<file path="src/rtl/instr_fetch.sv">
// Instruction fetch stage: owns the PC, reads the program RAM, resolves Jumps locally
// and hands every other instruction to execute. Optional macro: INSTR_FETCH_BRANCH_CNT_EN.
module instr_fetch (
    input  logic        clk,
    input  logic        rst_n,
    output logic [7:0]  mem_addr,
    output logic        mem_we,
    input  logic [15:0] mem_dout,
    output logic [15:0] ir,
    output logic        ir_valid,
    input  logic        ir_ready,
    input  logic        ex_idle,
    input  logic        zf,
    input  logic        cf,
    output logic [7:0]  pc,
    output logic [1:0]  fetch_state
`ifdef INSTR_FETCH_BRANCH_CNT_EN
    ,
    output logic [15:0] taken_cnt
`endif
);

    typedef enum logic [1:0] {
        FETCH = 2'd0,
        ISSUE = 2'd1,
        JUMP  = 2'd2
    } state_t;

    state_t      state;
    state_t      state_next;
    logic [7:0]  pc_next;
    logic        ir_load;
    logic        jump_cond;
    logic        jump_taken;

    // Handshake: ir_valid rises only in ISSUE and stays high with ir stable until an
    // edge sees ir_ready=1; the word transfers exactly on that edge. Jumps never appear.
    assign ir_valid    = (state == ISSUE);
    assign mem_addr    = pc;
    assign mem_we      = 1'b0;
    assign fetch_state = state;

    // Condition select: ir[11:10] picks Z/NZ/C/NC; ir[12]=0 means unconditional.
    always_comb begin
        jump_cond = 1'b1;
        if (ir[12]) begin
            case (ir[11:10])
                2'b00:   jump_cond = zf;
                2'b01:   jump_cond = ~zf;
                2'b10:   jump_cond = cf;
                default: jump_cond = ~cf;
            endcase
        end
    end

    always_comb begin
        state_next = state;
        pc_next    = pc;
        ir_load    = 1'b0;
        jump_taken = 1'b0;
        case (state)
            FETCH: begin
                ir_load    = 1'b1;
                state_next = (mem_dout[15:13] == 3'b100) ? JUMP : ISSUE;
            end
            ISSUE: begin
                if (ir_ready) begin
                    pc_next    = pc + 8'd1;
                    state_next = FETCH;
                end
            end
            JUMP: begin
                // Flags are only trusted once execute has drained.
                if (ex_idle) begin
                    jump_taken = jump_cond;
                    pc_next    = jump_cond ? ir[7:0] : pc + 8'd1;
                    state_next = FETCH;
                end
            end
            default: state_next = FETCH;
        endcase
    end

    always_ff @(posedge clk or negedge rst_n) begin
        if (!rst_n) begin
            state <= FETCH;
            pc    <= 8'h00;
            ir    <= 16'h0000;
        end else begin
            state <= state_next;
            pc    <= pc_next;
            if (ir_load) begin
                ir <= mem_dout;
            end
        end
    end

`ifdef INSTR_FETCH_BRANCH_CNT_EN
    always_ff @(posedge clk or negedge rst_n) begin
        if (!rst_n) begin
            taken_cnt <= 16'h0000;
        end else if (jump_taken && (taken_cnt != 16'hFFFF)) begin
            taken_cnt <= taken_cnt + 16'd1;
        end
    end
`endif

endmodule

</file>
<file path="config.mk">
export PLATFORM = asap7
export DESIGN_NAME = instr_fetch
export DESIGN_NICKNAME = d
export VERILOG_FILES = /design/src/rtl/instr_fetch.sv
export SDC_FILE = /design/constraint.sdc
export NUM_CORES = 1
export LEC_CHECK = 0
export BUFFER_PORTS_ARGS = -buffer_cell BUFx2_ASAP7_75t_R
export CAP_MARGIN = 10
export CORE_ASPECT_RATIO = 1.5
export CORE_MARGIN = 1
export CORE_UTILIZATION = 46
export CORNER = TC
export DETAILED_ROUTE_END_ITERATION = 8
export GPL_TIMING_DRIVEN = 0
export PLACE_DENSITY = 0.78
export RECOVER_POWER = 100
export SETUP_SLACK_MARGIN = 15.0
export SLEW_MARGIN = 5
export SYNTH_ARGS = -nofsm -noshare
export SYNTH_HDL_FRONTEND = slang
export SYNTH_SLANG_ARGS = --single-unit
</file>
<file path="constraint.sdc">
# times in ps, capacitances in fF
create_clock -name clk -period 295 [get_ports clk]
set_clock_uncertainty 20 [all_clocks]
set_input_delay 59 -clock clk [delete_from_list [all_inputs] [get_ports clk]]
set_output_delay 59 -clock clk [all_outputs]
set_load 0.5 [all_outputs]
</file>
# Yosys cells after proc, flatten, opt, wreduce, memory -nomap -nowiden
# Index checks and enable logic that the tools add are counted.
[totals] ff_bits=26 output_inout_bits=36 wordCells=29
[classes] add_sub_neg=1 eq_ne=7 muxes=11 bitwise=2 n_reduce_logical=5
[op_table] operator="8-bit two-way mux" n=3
[op_table] operator="8-bit one-hot mux with 2 select lines" n=1
[op_table] operator="8-bit by 1-bit adder with 8-bit output, second input constant" n=1
[op_table] operator="2-bit two-way mux" n=3
[op_table] operator="2-bit one-hot mux with 3 select lines" n=1
[op_table] operator="2-bit by 1-bit == test with 1-bit output, second input constant" n=2
[op_table] operator="2-bit == test, second input constant" n=2
[op_table] operator="2-bit zero test" n=2
[op_table] operator="3-bit == test, second input constant" n=1
[op_table] operator="1-bit one-hot mux with 3 select lines" n=1
[op_table] operator="3-bit AND reduction" n=1
[op_table] operator="1-bit two-way mux" n=2
[op_table] operator="2-bit by 1-bit != test with 1-bit output, second input constant" n=1
[op_table] operator="2-bit != test, second input constant" n=1
[op_table] operator="1-bit inverter" n=2
[op_table] operator="2-bit AND reduction" n=1
[op_table] operator="2-bit nonzero test" n=1

# Longest topological paths before layout
# Gate-level depths: netlist of the first run.
[logic_depth] word_depth=6 ltp_mapped=7

# Worst setup path before layout of the first run
# No wires, ideal clock.
[synth_timing] kind="register -> register" startpoint="reg state[1], in the netlist fetch_state[1]" endpoint="reg pc[7], in the netlist mem_addr[7]" setup_time_ps=8.5 t_arrival_ps=276.4 path_slack_ps=-9.9 stages_incl_launch_ff=7 n_path_buf=0 period_less_slack_ps=304.9 path_cell_list="DFFASRHQNx1 > INVx3 > AND3x4 > AOI21x1 > OR5x1 > OR3x1 > OA211x2"
[synth_between] elab_chain_cells=3 elab_cells_between_ends=7 cone_classes="eq/ne: 4; mux: 1; reduce/logical: 2"
[synth_lines] element="from (decl)" line="29" text="state_t state;"
[synth_lines] element="from (signal assigned)" line="90" text="state <= state_next;"
[synth_lines] element="2-bit == test / 2-bit by 1-bit == test with 1-bit output (equally long branches)" line="61" text="case (state)"
[synth_lines] element="2-bit != test (no source line), or another cell as far along"
[synth_lines] element="3-bit AND reduction (no source line)"
[synth_lines] element="to (signal assigned)" line="91" text="pc <= pc_next;"
[synth_lines] element="to (decl)" line="15" text="output logic [7:0] pc,"
# Parallel ways exist; a longest one is shown, timed or not.
# A chain may end at the register's enable or synchronous reset.

# Worst setup path in the final report of the first run
[layout_timing] startpoint="reg ir[11]" endpoint="reg pc[7], in the netlist mem_addr[7]"
[layout_between] elab_chain_cells=6 elab_cells_between_ends=8 cone_classes="eq/ne: 2; mux: 5; reduce/logical: 1"
[layout_lines] element="from (decl)" line="9" text="output logic [15:0] ir,"
[layout_lines] element="from (signal assigned)" line="93" text="ir <= mem_dout;"
[layout_lines] element="2-bit == test, or another cell as far along" line="47" text="case (ir[11:10])"
[layout_lines] element="1-bit one-hot mux with 3 select lines (*)" line="47"
[layout_lines] element="1-bit two-way mux (*)" line="46" text="if (ir[12]) begin"
[layout_lines] element="8-bit two-way mux (*)" line="76" text="pc_next = jump_cond ? ir[7:0] : pc + 8'd1;"
[layout_lines] element="8-bit two-way mux (*)" line="74" text="if (ex_idle) begin"
[layout_lines] element="8-bit one-hot mux with 2 select lines (*)" line="61"
# Every way passes the cells marked *; elsewhere a longest branch is shown, timed or not. The select of a mux whose other input is x is not followed.

==> results of run 1 <==
## routing by layer
layer	vias up	global-route usage	share of wire
M5	0	0.0323	0.066
M6	0	0	0
M3	111	0.147	0.50
M7	-	0	0
M4	33	0.0354	0.11
M1	682	-	-
M2	895	0.119	0.32
## worst max-delay path by stage
stage	from	to	slack (ps)	cells past startpoint
floorplan	fetch_state[1]$_DFFE_PN0P_	mem_addr[7]$_DFFE_PN0P_	-10	6
global placement	fetch_state[1]$_DFFE_PN0P_	mem_addr[7]$_DFFE_PN0P_	-23	6
detailed placement	fetch_state[1]$_DFFE_PN0P_	mem_addr[7]$_DFFE_PN0P_	-25	6
CTS	ir[11]$_DFFE_PN0P_	mem_addr[7]$_DFFE_PN0P_	4	7
global route	ir[11]$_DFFE_PN0P_	mem_addr[7]$_DFFE_PN0P_	-2	7
finish	ir[11]$_DFFE_PN0P_	mem_addr[7]$_DFFE_PN0P_	2	7
## per-stage QoR
step	instance area [um2]	power [mW]	util
CTS	29.2	0.389	0.661
detailed placement	27.8	0.332	0.628
global route	30.4	0.405	0.687
finish	30.4	0.390	0.687
global placement	27.8	0.329	0.628
floorplan	21.9	0.266	-
## critical path, delay by kind of cell, from the launching register on
family	cells	cell delay (ps)
xor+xnor	1	31
compound gates	3	87
flops	1	77
buf+inv	1	20
simple gates	2	56
## cell families after synthesis
logic type             after synthesis  synth area share
buffers and inverters               42             0.110
flip-flops                          26             0.473
AO/OA/AOI/OAI                       41             0.209
AND/OR/NAND/NOR                     42             0.195
other                                2           0.00420
XOR/XNOR                             1           0.00770
## what timing repair did
item,in CTS,in global routing
hold buffers,2,10
hold endpoints to repair,12,10
resized for setup,2,5
setup buffers,9,3
pin swaps,4,0
cloned,0,1
endpoints found under the setup margin,10,9
## where the power goes
part	internal (mW)	switching, mW	total [mW]
Sequential	0.130	0.0276	0.157
Clock	0.0219	0.0307	0.0526
Combinational	0.106	0.0737	0.180
Total	0.258	0.132	0.390
## cells in the final DEF, fill, tap and decap left out
cell type     n
NOR2x1       19
NOR3x1        1
BUFx3         9
TIEHIx1      26
OR4x1         1
AOI211x1      3
NAND3x1       1
OR2x2         1
XNOR2x2       1
OA22x2        1
AND3x1        5
INVx3         1
AO221x1       1
TIELOx1       1
BUFx2        86
INVx1        27
BUFx8         1
DFFASRHQNx1  26
AO21x1       21
AND2x2        5
AND3x4        1
OA211x2       3
OAI22x1       1
AND2x4        2
AND4x1        2
OA21x2        5
AOI21x1       3
OR5x1         1
OR3x1         2
OAI21x1       2
BUFx6f        3
AO32x1        1
NAND2x1       1
## flip-flops by register name, indices dropped and copies added (netlist names)
register	flops
mem_addr	8
ir	16
fetch_state	2
## synthesized netlist by cell type
cell type / n / share of area
NOR3x1: 1 / 0.0077
AND3x1: 5 / 0.021
BUFx2: 14 / 0.049
OAI22x1: 1 / 0.0070
AO32x1: 1 / 0.0056
DFFASRHQNx1: 26 / 0.47
NAND3x1: 1 / 0.0077
OR5x1: 1 / 0.0056
INVx1: 26 / 0.055
AND2x4: 1 / 0.0070
NOR2x1: 19 / 0.080
AOI211x1: 3 / 0.025
TIELOx1: 1 / 0.0021
OR2x2: 1 / 0.0042
XNOR2x2: 1 / 0.0077
AND3x4: 1 / 0.0098
AOI21x1: 3 / 0.017
TIEHIx1: 1 / 0.0021
INVx2: 1 / 0.0028
AND4x1: 2 / 0.0098
OR3x1: 2 / 0.0084
AO221x1: 1 / 0.0070
NAND2x1: 1 / 0.0042
OA21x2: 5 / 0.025
OA22x2: 1 / 0.0070
OR4x1: 1 / 0.0049
OA211x2: 3 / 0.017
INVx3: 1 / 0.0035
AND2x2: 6 / 0.025
OAI21x1: 2 / 0.011
AO21x1: 21 / 0.088
## area by class of cell
| cell class | count | area [um2] |
|---|---|---|
| Clock buffer | 4 | 0.394 |
| Tie cell | 27 | 1.18 |
| Sequential cell | 26 | 9.86 |
| Fill cell | 225 | 13.8 |
| Multi-Input combinational cell | 84 | 8.65 |
| Timing Repair Buffer | 81 | 6.18 |
| Inverter | 28 | 1.25 |
| Buffer | 14 | 1.09 |
| Tap cell | 60 | 1.75 |
==> metrics, run 1 <==
1st-iter DRT viols=35; full die area=76.7 um2; DIE WIDTH=7.49 um; worst hold path startpoint=mem_dout[5]; RSZ-0062 raised after global routing=true; hold crit path type=primary input to register; P per Cell Area=12800 nW/um2; Hold Path Stages=2; VDD IR max=6080 uV; clock-pin slew on the worst setup and hold paths=43 ps; fin crit period=293 ps; DP Wirelength=338 um; Rel. slew slack=0.649; M2 wire length=141 um; number of nets in the layout=287; CP startpoint kind=register; DRC=0; Core Rows=30; DR WL M4=47 um; Worst Hold Endpoint=ir[5]$_DFFE_PN0P_; Fmax=3.41 GHz; Setup Total Neg Slack=0 ps; CTS sink count=26; synthesized flop and latch total=26; Final Max Slew Viols=0; Seq/Total Area, Yosys=0.473; area grow syn2layout=45.8%; CTS Buf Count=3; Clock Tree Root=BUFx2; Clock Latency Late Sink=51 ps; final hold violation count=0; Die H=10.2 um; First-pass DRT Iterations=3; CP Capture Type=register; Initial Util=0.471; Worst path slowest cell=DFFASRHQNx1; CORE AREA=44.2 um2; share of cells above drive strength 1=0.451; H-tree Lvls=1; Reg2Reg Setup Slack=2 ps; critical path cell sequence=AND2x2 -> AO21x1 -> XNOR2x2 -> OA21x2 -> BUFx6f -> OR3x1 -> OA211x2; first-pass GRT wire length=685 um; CP Max Fanout=5; Final period util=0.993; Reg-to-Reg End=mem_addr[7]$_DFFE_PN0P_; TritonCTS clock tree=done; worst reg2reg path depth=7; WL/cell=1.36 um; GPL Wtd Cong=0.502; Overflow after GRT=0; Min Hold Slack=0.716 ps; leakage=22.4 nW; WS Path Type=register to register; outcome=completed; largest net degree at the start of global routing=27; Avg Inst Size Synth=0.135 um2; final setup fails=0; r2r startpoint=ir[11]$_DFFE_PN0P_; pre-CTS WS=-24.7 ps; Via Count=1721; Ant. Diodes=0; Worst Slack Setup Final=2.00 ps; Ys Warns=1; Worst-Margin Slew=112 ps; Routed Antenna Nets=0; Yosys cell types=31; Final Non-Filler Cells=324; Total GRT Usage=0.0684; worst stage delay on the critical path=77 ps; vias in the first global route=1638; M3 wire length=222 um; worst endpoint required time=324 ps; maxcap violations=0; cell count after synthesis=154; via-per-instance ratio=5.31; number of I/O port buffers=56; data arrival time of the worst path=322 ps; Placed Instances=295; Ports=58; Mapped Area=20.8 um2; Post-Route WL=440 um; Max Root-Sink Buffers=2
Note: power is estimated with default switching activity, not from simulation.
==> run 2, diff against run 1 <==
--- a/config.mk
+++ b/config.mk
@@ -5,11 +5,12 @@
 export SDC_FILE = /design/constraint.sdc
 export NUM_CORES = 1
 export LEC_CHECK = 0
+export ABC_AREA = 1
 export BUFFER_PORTS_ARGS = -buffer_cell BUFx2_ASAP7_75t_R
 export CAP_MARGIN = 10
 export CORE_ASPECT_RATIO = 1.5
 export CORE_MARGIN = 1
-export CORE_UTILIZATION = 46
+export CORE_UTILIZATION = 47
 export CORNER = TC
 export DETAILED_ROUTE_END_ITERATION = 8
 export GPL_TIMING_DRIVEN = 0
==> constraint.sdc (replaced) <==
# times in ps, capacitances in fF
create_clock -name clk -period 240 [get_ports clk]
set_clock_uncertainty 20 [all_clocks]
set_input_delay 48 -clock clk [delete_from_list [all_inputs] [get_ports clk]]
set_output_delay 48 -clock clk [all_outputs]
set_load 0.5 [all_outputs]
==> metrics, run 2 <==
main combinational cell family by area after synthesis=simple AND/OR/NAND/NOR gates; CP Capture Type=register; data arrival time of the worst path=283 ps (-39 ps); number of I/O port buffers=56 (unchanged); DP Wirelength=331 um (-2.1%); Async SR Flop Fraction=1.00 (unchanged); Overflow after GRT=0 (unchanged); Ant. Diodes=0 (unchanged); leading area contributor after synthesis=DFFASRHQNx1; share of cells above drive strength 1=0.576 (+0.126); CP startpoint kind=register; Reg2Reg Setup Slack=-26 ps (-28 ps); Area after DPL=29.9 um2 (+7.8%); CP Max Fanout=5 (unchanged); commonest register cell after synthesis=DFFASRHQNx1; final hold violation count=3 (+3); outcome=finished, violations left; CORE AREA=47.0 um2 (+6.4%); Seq/Total Area, Yosys=0.431 (-0.0423); Ports=58 (unchanged); GPL Wtd Cong=0.533 (+6.4%); Worst Slack Setup Final=-26.2 ps (-28.2 ps); DRC=0 (unchanged); Avg Inst Size Synth=0.129 um2 (-4.5%); vias in the first global route=2096 (+28%); Synth area leaders=DFFASRHQNx1, NOR2x1, OAI21x1; Placed Instances=320 (+8.5%); capture point of the critical path=mem_addr[4]$_DFFE_PN0P_; first-pass GRT wire length=873 um (+27%); post-synthesis simple-gate area fraction=0.210 (+0.0151); Initial Util=0.486 (+0.0151); Clock Tree Root=BUFx2; Mapped Area=22.9 um2 (+9.8%); fin crit period=266 ps (-26.8 ps); hold crit path type=primary input to asynchronous set/reset pin; area grow syn2layout=72.5%; H-tree Lvls=1 (unchanged); xor and xnor area share after synthesis=0.0210 (+0.0133); VDD IR max=13900 uV (+130%); number of nets in the layout=370 (+29%); failing checks=negative hold slack, negative setup slack; most common cell after layout, fill and taps aside=BUFx3; Pwr Total=1.12 mW (+190%); Max Root-Sink Buffers=2 (unchanged); leakage=32.2 nW (+44%); Worst path slowest cell=DFFASRHQNx1; Routed Antenna Nets=0 (unchanged); DIE WIDTH=7.69 um (+2.7%); worst stage delay on the critical path=70 ps (-7 ps); full die area=81.1 um2 (+5.7%); largest net degree at the start of global routing=27 (unchanged); Final Max Slew Viols=0 (unchanged); final setup fails=34 (+34); Total GRT Usage=0.0823 (+0.0139); WL/cell=1.62 um (+19%); Clock Latency Late Sink=54 ps (+3 ps); Reg-to-Reg End=mem_addr[4]$_DFFE_PN0P_; adder-cell share of the synthesized area=0 (unchanged); critical path cell sequence=BUFx6f -> NAND2x2 -> INVx2 -> OAI21x1 -> INVx2 -> OAI21x1 -> BUFx6f -> OAI21x1 -> OAI21x1; Die H=10.5 um (+2.9%); P per Cell Area=28500 nW/um2 (+120%); Min Hold Slack=-4.22 ps (-4.94 ps); Worst-Margin Slew=121 ps (+8.42 ps); r2r startpoint=ir[11]$_DFFE_PN0P_; Final Non-Filler Cells=409 (+26%); CP startpoint=ir[11]$_DFFE_PN0P_; via-per-instance ratio=5.33 (+0.44%); Post-Route WL=661 um (+50%); cell count after synthesis=177 (+15%); Fmax=3.76 GHz (+10%); design area=39.4 um2 (+30%); Core Rows=31 (+3.3%); Setup Total Neg Slack=-440 ps (-440 ps); Synth top area share=0.431 (-0.0423); TritonCTS clock tree=done; synth cell count leaders=INVx1, NOR2x1, DFFASRHQNx1; most frequent cell after synthesis=INVx1; Top reg by flops=ir; max FFs per register=16 (unchanged); Layout Utilization=0.839 (+0.152); RSZ-0062 raised after global routing=true; Rel. slew slack=0.622 (-0.0263); Final period util=1.11 (+0.116); Via Count=2182 (+27%); CTS sink count=26 (unchanged); clock-pin slew on the worst setup and hold paths=50 ps (+7 ps); worst reg2reg path depth=9 (+2); First-pass DRT Iterations=4 (+1); WS Path Type=register to register; Ys Warns=1 (unchanged); maxcap violations=0 (unchanged); most frequent cells in the layout=BUFx3, BUFx2, DFFASRHQNx1, TIEHIx1, INVx1; CTS Buf Count=3 (unchanged); synthesized flop and latch total=26 (unchanged); fill cell count=186 (-17%); crit-path most repeated cell=OAI21x1; worst endpoint required time=257 ps (-67 ps); Compound-Gate Fraction of Synth Area=0.202 (-0.00785); Yosys cell types=24 (-23%); 1st-iter DRT viols=20 (-43%)
## run 2: changes by cell type after synthesis, moves of 3 or more
| cell | before | now |
|---|---|---|
| AOI211x1 | 3 | 0 |
| NAND2x1 | 1 | 15 |
| OAI21x1 | 2 | 17 |
| BUFx6f | 0 | 3 |
| AND3x1 | 5 | 1 |
| AO21x1 | 21 | 18 |
| OA211x2 | 3 | 0 |
| INVx2 | 1 | 5 |
| OA21x2 | 5 | 2 |
| NOR2x1 | 19 | 27 |
## run 2: repair_timing
item,4_1_cts,5_1_grt
endpoints found under the setup margin,53,61
gates resized for setup,49,43
hold buffers,19,0
cloned,2,2
pin swaps,8,8
endpoints found under the hold margin,44,0
setup buffers,45,17
## run 2: layer usage
layer  vias up  GRT usage  wire, um  share of wire
M4          38     0.0241        60          0.091
M7           -          0         0              0
M6           0          0         0              0
M1         841          -         -              -
M5           0     0.0357        35          0.053
M3         138      0.190       366           0.55
M2        1165      0.145       198           0.30
## run 2: how the worst min path moves through the flow
stage | startpoint | end | slack [ps] | depth (start not counted)
4_1_cts | rst_n | ir[8]$_DFFE_PN0P_ | 1 | 2
2_1_floorplan | rst_n | fetch_state[0]$_DFFE_PN0P_ | 7 | 0
5_1_grt | rst_n | ir[6]$_DFFE_PN0P_ | -2 | 2
3_3_place_gp | rst_n | ir[8]$_DFFE_PN0P_ | 50 | 1
6_report | rst_n | ir[9]$_DFFE_PN0P_ | -4 | 2
3_5_place_dp | rst_n | ir[8]$_DFFE_PN0P_ | 51 | 1
## run 2: final cells by class
type                    instances  area, um2  area share
well taps                      62       1.81      0.0459
plain buffers                  15       1.81      0.0459
repair buffers                141       11.8       0.300
flip-flops and latches         26       9.86       0.250
tie cells                      27       1.18      0.0300
inverters                      35       1.88      0.0477
multi-input cells              99       10.8       0.273
clock buffers                   3      0.219     0.00555
clock inverters                 1     0.0729     0.00185
## run 2: where the power goes
part	total [mW]	switching, mW	leakage [nW]	internal (mW)
combinational	0.815	0.347	27.6	0.468
clock	0.0570	0.0421	0.281	0.0149
sequential	0.249	0.0425	4.39	0.207
total	1.12	0.432	32.2	0.690
## run 2: kinds of logic (layout without fill, tap and decap cells)
group / after synthesis / count (layout)
xor+xnor: 3 / 3
simple gates: 52 / 52
compound gates: 44 / 44
flops: 26 / 26
other cells: 2 / 27
buf+inv: 50 / 195
## run 2: critical path: cells and delay by family (launching register included)
family | cells | cell delay [ps]
buffers and inverters | 4 | 74
AO/OA/AOI/OAI | 4 | 69
AND/OR/NAND/NOR | 1 | 14
flip-flops | 1 | 70
## run 2: per-stage QoR
stage          worst slack [ps]  hold slack, ps
2_1_floorplan             -14.3            6.84
3_3_place_gp              -32.5            50.5
3_5_place_dp              -34.5            50.9
4_1_cts                   -18.6            1.44
5_1_grt                   -36.3           -1.98
6_report                  -26.2           -4.22
